File: src/rtl/spi_byte_port.sv
// SPI mode-0 peripheral front end: oversamples raw SPI pins in the pixel-clock
// domain and converts them into byte-wide receive/transmit strobes.
module spi_byte_port #(
    parameter int   SYNC_STAGES = 2,
    parameter logic IDLE_CIPO   = 1'b1
) (
    input  logic       clk,
    input  logic       reset_i,
    input  logic       spi_sck_i,
    input  logic       spi_copi_i,
    output logic       spi_cipo_o,
    input  logic       spi_cs_i,
    output logic       select_o,
    output logic       receive_strobe_o,
    output logic [7:0] receive_byte_o,
    output logic       transmit_strobe_o,
    input  logic [7:0] transmit_byte_i
);

    logic [SYNC_STAGES-1:0] sck_sync;
    logic [SYNC_STAGES-1:0] copi_sync;
    logic [SYNC_STAGES-1:0] cs_sync;
    logic                   sck_d;
    logic                   cs_d;

    logic       sck_s;
    logic       copi_s;
    logic       cs_s;
    logic       selected;
    logic       sck_rise;
    logic       sck_fall;
    logic       cs_fall;
    logic       byte_done;

    logic [2:0] bit_cnt;
    logic [7:0] rx_shift;
    logic [7:0] tx_shift;
    logic [7:0] receive_byte;
    logic       rx_strobe;
    logic       tx_strobe;

    // Input synchronizers; presets match an idle bus (SCK low, CS deasserted).
    always_ff @(posedge clk) begin
        if (reset_i) begin
            sck_sync  <= '0;
            copi_sync <= '0;
            cs_sync   <= '1;
            sck_d     <= 1'b0;
            cs_d      <= 1'b1;
        end else begin
            sck_sync  <= {sck_sync[SYNC_STAGES-2:0], spi_sck_i};
            copi_sync <= {copi_sync[SYNC_STAGES-2:0], spi_copi_i};
            cs_sync   <= {cs_sync[SYNC_STAGES-2:0], spi_cs_i};
            sck_d     <= sck_sync[SYNC_STAGES-1];
            cs_d      <= cs_sync[SYNC_STAGES-1];
        end
    end

    assign sck_s     = sck_sync[SYNC_STAGES-1];
    assign copi_s    = copi_sync[SYNC_STAGES-1];
    assign cs_s      = cs_sync[SYNC_STAGES-1];
    assign selected  = ~cs_s;
    // A CS rise deselects in the same cycle, so a coincident 8th SCK rise is dropped.
    assign sck_rise  = selected & sck_s & ~sck_d;
    assign sck_fall  = selected & ~sck_s & sck_d;
    assign cs_fall   = ~cs_s & cs_d;
    assign byte_done = sck_rise && (bit_cnt == 3'd7);

    always_ff @(posedge clk) begin
        if (reset_i) begin
            bit_cnt      <= 3'd0;
            rx_shift     <= 8'h00;
            tx_shift     <= 8'h00;
            receive_byte <= 8'h00;
            rx_strobe    <= 1'b0;
            tx_strobe    <= 1'b0;
        end else begin
            rx_strobe <= byte_done;
            tx_strobe <= cs_fall | byte_done;

            if (!selected || cs_fall) begin
                bit_cnt <= 3'd0;
            end else if (sck_rise) begin
                bit_cnt <= bit_cnt + 3'd1;
            end

            if (sck_rise) begin
                rx_shift <= {rx_shift[6:0], copi_s};
            end
            if (byte_done) begin
                receive_byte <= {rx_shift[6:0], copi_s};
            end

            // The fall right after a byte boundary must keep the freshly loaded MSB.
            if (tx_strobe) begin
                tx_shift <= transmit_byte_i;
            end else if (sck_fall && (bit_cnt != 3'd0)) begin
                tx_shift <= {tx_shift[6:0], 1'b0};
            end
        end
    end

    assign select_o          = selected;
    assign receive_strobe_o  = rx_strobe & selected;
    assign transmit_strobe_o = tx_strobe & selected;
    assign receive_byte_o    = receive_byte;
    assign spi_cipo_o        = selected ? tx_shift[7] : IDLE_CIPO;

endmodule

File: config.mk
export PLATFORM = asap7
export DESIGN_NAME = spi_byte_port
export DESIGN_NICKNAME = d
export VERILOG_FILES = /design/src/rtl/spi_byte_port.sv
export SDC_FILE = /design/constraint.sdc
export NUM_CORES = 1
export LEC_CHECK = 0
export BUFFER_PORTS_ARGS = -buffer_cell BUFx2_ASAP7_75t_R
export CAP_MARGIN = 20
export CORE_MARGIN = 1
export CORE_UTILIZATION = 51
export CORNER = TC
export CTS_CLUSTER_SIZE = 40
export DETAILED_ROUTE_END_ITERATION = 6
export MAX_ROUTING_LAYER = M5
export PLACE_DENSITY = 0.75
export SYNTH_ARGS = -nofsm -noshare
export SYNTH_HDL_FRONTEND = slang
export SYNTH_SLANG_ARGS = --single-unit
File: constraint.sdc
# times in ps, capacitances in fF
create_clock -name clk -period 230 [get_ports clk]
set_input_delay 46 -clock clk [delete_from_list [all_inputs] [get_ports clk]]
set_output_delay 46 -clock clk [all_outputs]
set_load 0.5 [all_outputs]
==> flow_metrics.py <==
metrics = {
    "run_status": {
        "status": "complete, but fails checks",
        "failed_checks": "negative setup slack",
    },
    "detailed_routing": {
        "viasPerCell": 6.108,
        "wl_m3_um": 166,
        "dr.pass1.iters": 4,
        "highest_layer": "M5",
        "wl_per_cell_um": 1.488,
        "drt.antenna.violating_nets": 0,
        "remaining_drc_errors": 0,
        "wl_um": 357,
        "dr_total_vias": 1466,
        "m2_length_um": 143,
        "m4WireLength_um": 28,
        "first_iter_violations": 41,
    },
    "setup_path": {
        "crit_family": "flip-flops",
        "r2r-start": "cs_sync[1]",
        "reg2reg_depth": 5,
        "slowest_delay_ps": 70,
        "crit_buf_inv": 2,
        "critPathArrivalTime_ps": 189,
        "path_cells": "BUFx6f > AND2x4 > BUFx6f",
        "critPathCaptureType": "primary output",
        "cp-start-kind": "flip-flop",
        "critPathKind": "reg -> out",
        "rrSetupSlack_ps": 3,
        "worstSetupPathDepth": 3,
        "path_common_cell": "BUFx6f",
        "slowest_stage": "DFFHQNx1",
        "endpoint": "transmit_strobe_o",
        "crit_path_max_fanout": 7,
        "startpoint": "cs_sync[1]",
        "r2r-end": "tx_shift[1]",
        "crit_required_ps": 184,
    },
    "global_route": {
        "grt_pass1_vias": 1392,
        "grt_overflow_total": 0,
        "grt_start_max_net_pins": 23,
        "grt_first_pass_wirelength_um": 608,
        "gr-usage-all-layers": 0.08327,
    },
    "synth": {
        "ys_seq_elements": 36,
        "synth_area_um2": 21.99,
        "seq_area_frac_synth": 0.4775,
        "yosys_warnings": 1,
        "synth_cell_type_count": 26,
        "syn_inst": 157,
        "syn-mean-instance-area_um2": 0.1400,
        "syn_nets": 170,
    },
    "power_and_ir_drop": {
        "switching_share": 0.2174,
        "pwr-share-clk": 0.379,
        "p_comb_frac": 0.057,
        "ir_drop_mv": 3.295,
        "power-per-cell-area_mw_per_mm2": 12740,
        "internal_power_uw": 262.7,
        "p_switching_uw": 72.99,
        "leakagePower_uw": 0.02574,
        "pwr-share-seq": 0.564,
    },
    "cts": {
        "clkSlewWorstSetupHoldPaths_ps": 33,
        "clockRootBuffer": "BUFx2",
        "tritoncts": "done",
        "clock_sinks": 36,
        "clockBufferDepth": 2,
        "clock_latency_ps": 53,
        "cts_buffers": 5,
        "htree_num_levels": 2,
    },
    "timing": {
        "setup-tns-final_ps": -5.967,
        "whs_ps": 5.525,
        "grt_setup_unrepaired": "yes",
        "finalClockSkew_ps": 4.884,
        "hold_viol_final": 0,
        "fmax_ghz": 4.262,
        "slew_viol_final": 0,
        "final.min_clock_period_ps": 234.6,
        "fin_ws_ps": -4.607,
        "slew_headroom": 0.8197,
        "worstMarginPinSlew_ps": 57.69,
        "setup-violations-final": 2,
        "period_share": 1.020,
    },
    "worst_hold_path": {
        "min_path_type": "in -> reg",
        "whs_path_depth": 2,
    },
    "finish": {
        "layout_common_cells": "DFFHQNx1 (36), BUFx2 (27), NAND2x1 (26)",
        "multi_input_area_um2": 9.521,
        "n_antenna_cell": 0,
        "area_delta_synth_final_pct": 19.83,
        "mostFrequentLayoutCell": "DFFHQNx1",
        "nets": 204,
        "final_cells": 240,
        "n_fill_cell": 206,
        "drive_above_1_share": 0.3958,
        "seq_area_um2": 10.50,
    },
    "placement": {
        "gp_congestion": 0.5324,
        "dp.cells": 229,
        "pre_cts_slack_ps": 7.891,
        "portBuffers": 24,
        "dpl.hpwl_um": 251.6,
    },
    "die": {
        "die_area_um2": 73.36,
        "start_util": 0.5193,
        "io_pins": 25,
        "rows": 24,
        "coreArea_um2": 42.34,
        "die_w_um": 8.565,
        "die_h_um": 8.565,
    },
    "flow_run": {
        "drv_cap": 0,
    },
}
==> how the worst min path moves through the flow <==
| stage | from | endpoint | slack (ps) |
|---|---|---|---|
| after floorplan | cs_sync[0] | cs_sync[1] | 44 |
| after global placement | cs_sync[0] | cs_sync[1] | 44 |
| after detailed placement | cs_sync[0] | cs_sync[1] | 45 |
| after CTS | spi_copi_i | copi_sync[0] | 4 |
| after global routing | spi_copi_i | copi_sync[0] | 0.5 |
| final | spi_copi_i | copi_sync[0] | 6 |
==> power groups by stage <==
stage	clock network, µW	registers (µW)	logic [µW]
after floorplan	0	197	11.7
after global placement	0	197	17.9
after detailed placement	0	197	18.1
after CTS	128	189	19.2
after global routing	134	189	20.1
final	127	189	19.1
==> repair_timing <==
action	in CTS	in global routing
setup endpoints to repair	2	11
pin swaps	0	6
cloned	1	0
hold buffers	0	0
setup buffers	2	0
resized for setup	6	2
==> through the flow <==
step	total power, µW	util	area, µm²
2_1_floorplan	208.9	-	21.99
6_report	335.7	0.6222	26.35
3_5_place_dp	215.6	0.5906	25.00
4_1_cts	336.1	0.6216	26.32
3_3_place_gp	215.3	0.5906	25.00
5_1_grt	343.2	0.6222	26.35
==> worst reg2reg max path, stage delays in order (launching register included) <==
cell,delay [ps]
DFFHQNx1,71
INVx2,14
BUFx3,22
OR4x2,55
AO221x1,37
AOI21x1,13
==> final cells by class <==
cell class,instances,share of cell area
clock buffer,8,0.03376
inverter,19,0.03265
multi-input combinational,91,0.3614
sequential,36,0.3984
tap,48,0.05313
timing repair buffer,38,0.1206
==> synthesized netlist by cell type (all sizes together) <==
cell	number	area (µm²)
AND2	6	0.5249
AND3	6	0.5249
AND4	7	0.7144
AND5	1	0.1166
AO21	1	0.08748
AO221	7	1.021
AOI21	7	0.8165
BUF	11	1.210
DFFHQN	36	10.50
INV	19	0.8456
NAND2	26	2.274
NAND3	1	0.1604
NOR2	6	0.5832
OA21	2	0.2041
OA211	15	1.750
OAI21	1	0.1166
OR2	1	0.08748
OR3	1	0.08748
OR4	2	0.2041
XNOR2	1	0.1604
==> cells by family after synthesis <==
logic type             after synthesis  share of synthesized area
AND/OR/NAND/NOR                     57                     0.2401
flip-flops                          36                     0.4775
AO/OA/AOI/OAI                       33                     0.1817
buffers and inverters               30                    0.09350
XOR/XNOR                             1                   0.007294
==> sequential cells by signal, summed over array words and instances, names as in the netlist, 2 cells and up <==
register	count
tx_shift	8
rx_shift	7
receive_byte_o	8
copi_sync	2
cs_sync	2
bit_cnt	3
sck_sync	2
==> metal layers <==
metal | vias to the layer above | global-route usage
M3 | 81 | 0.1177
M2 | 764 | 0.1349
M5 | 0 | 0.03103
M4 | 22 | 0.03127
M7 | - | -
M1 | 599 | -
M6 | 0 | -
No activity file was read; power rests on OpenSTA's default activity.
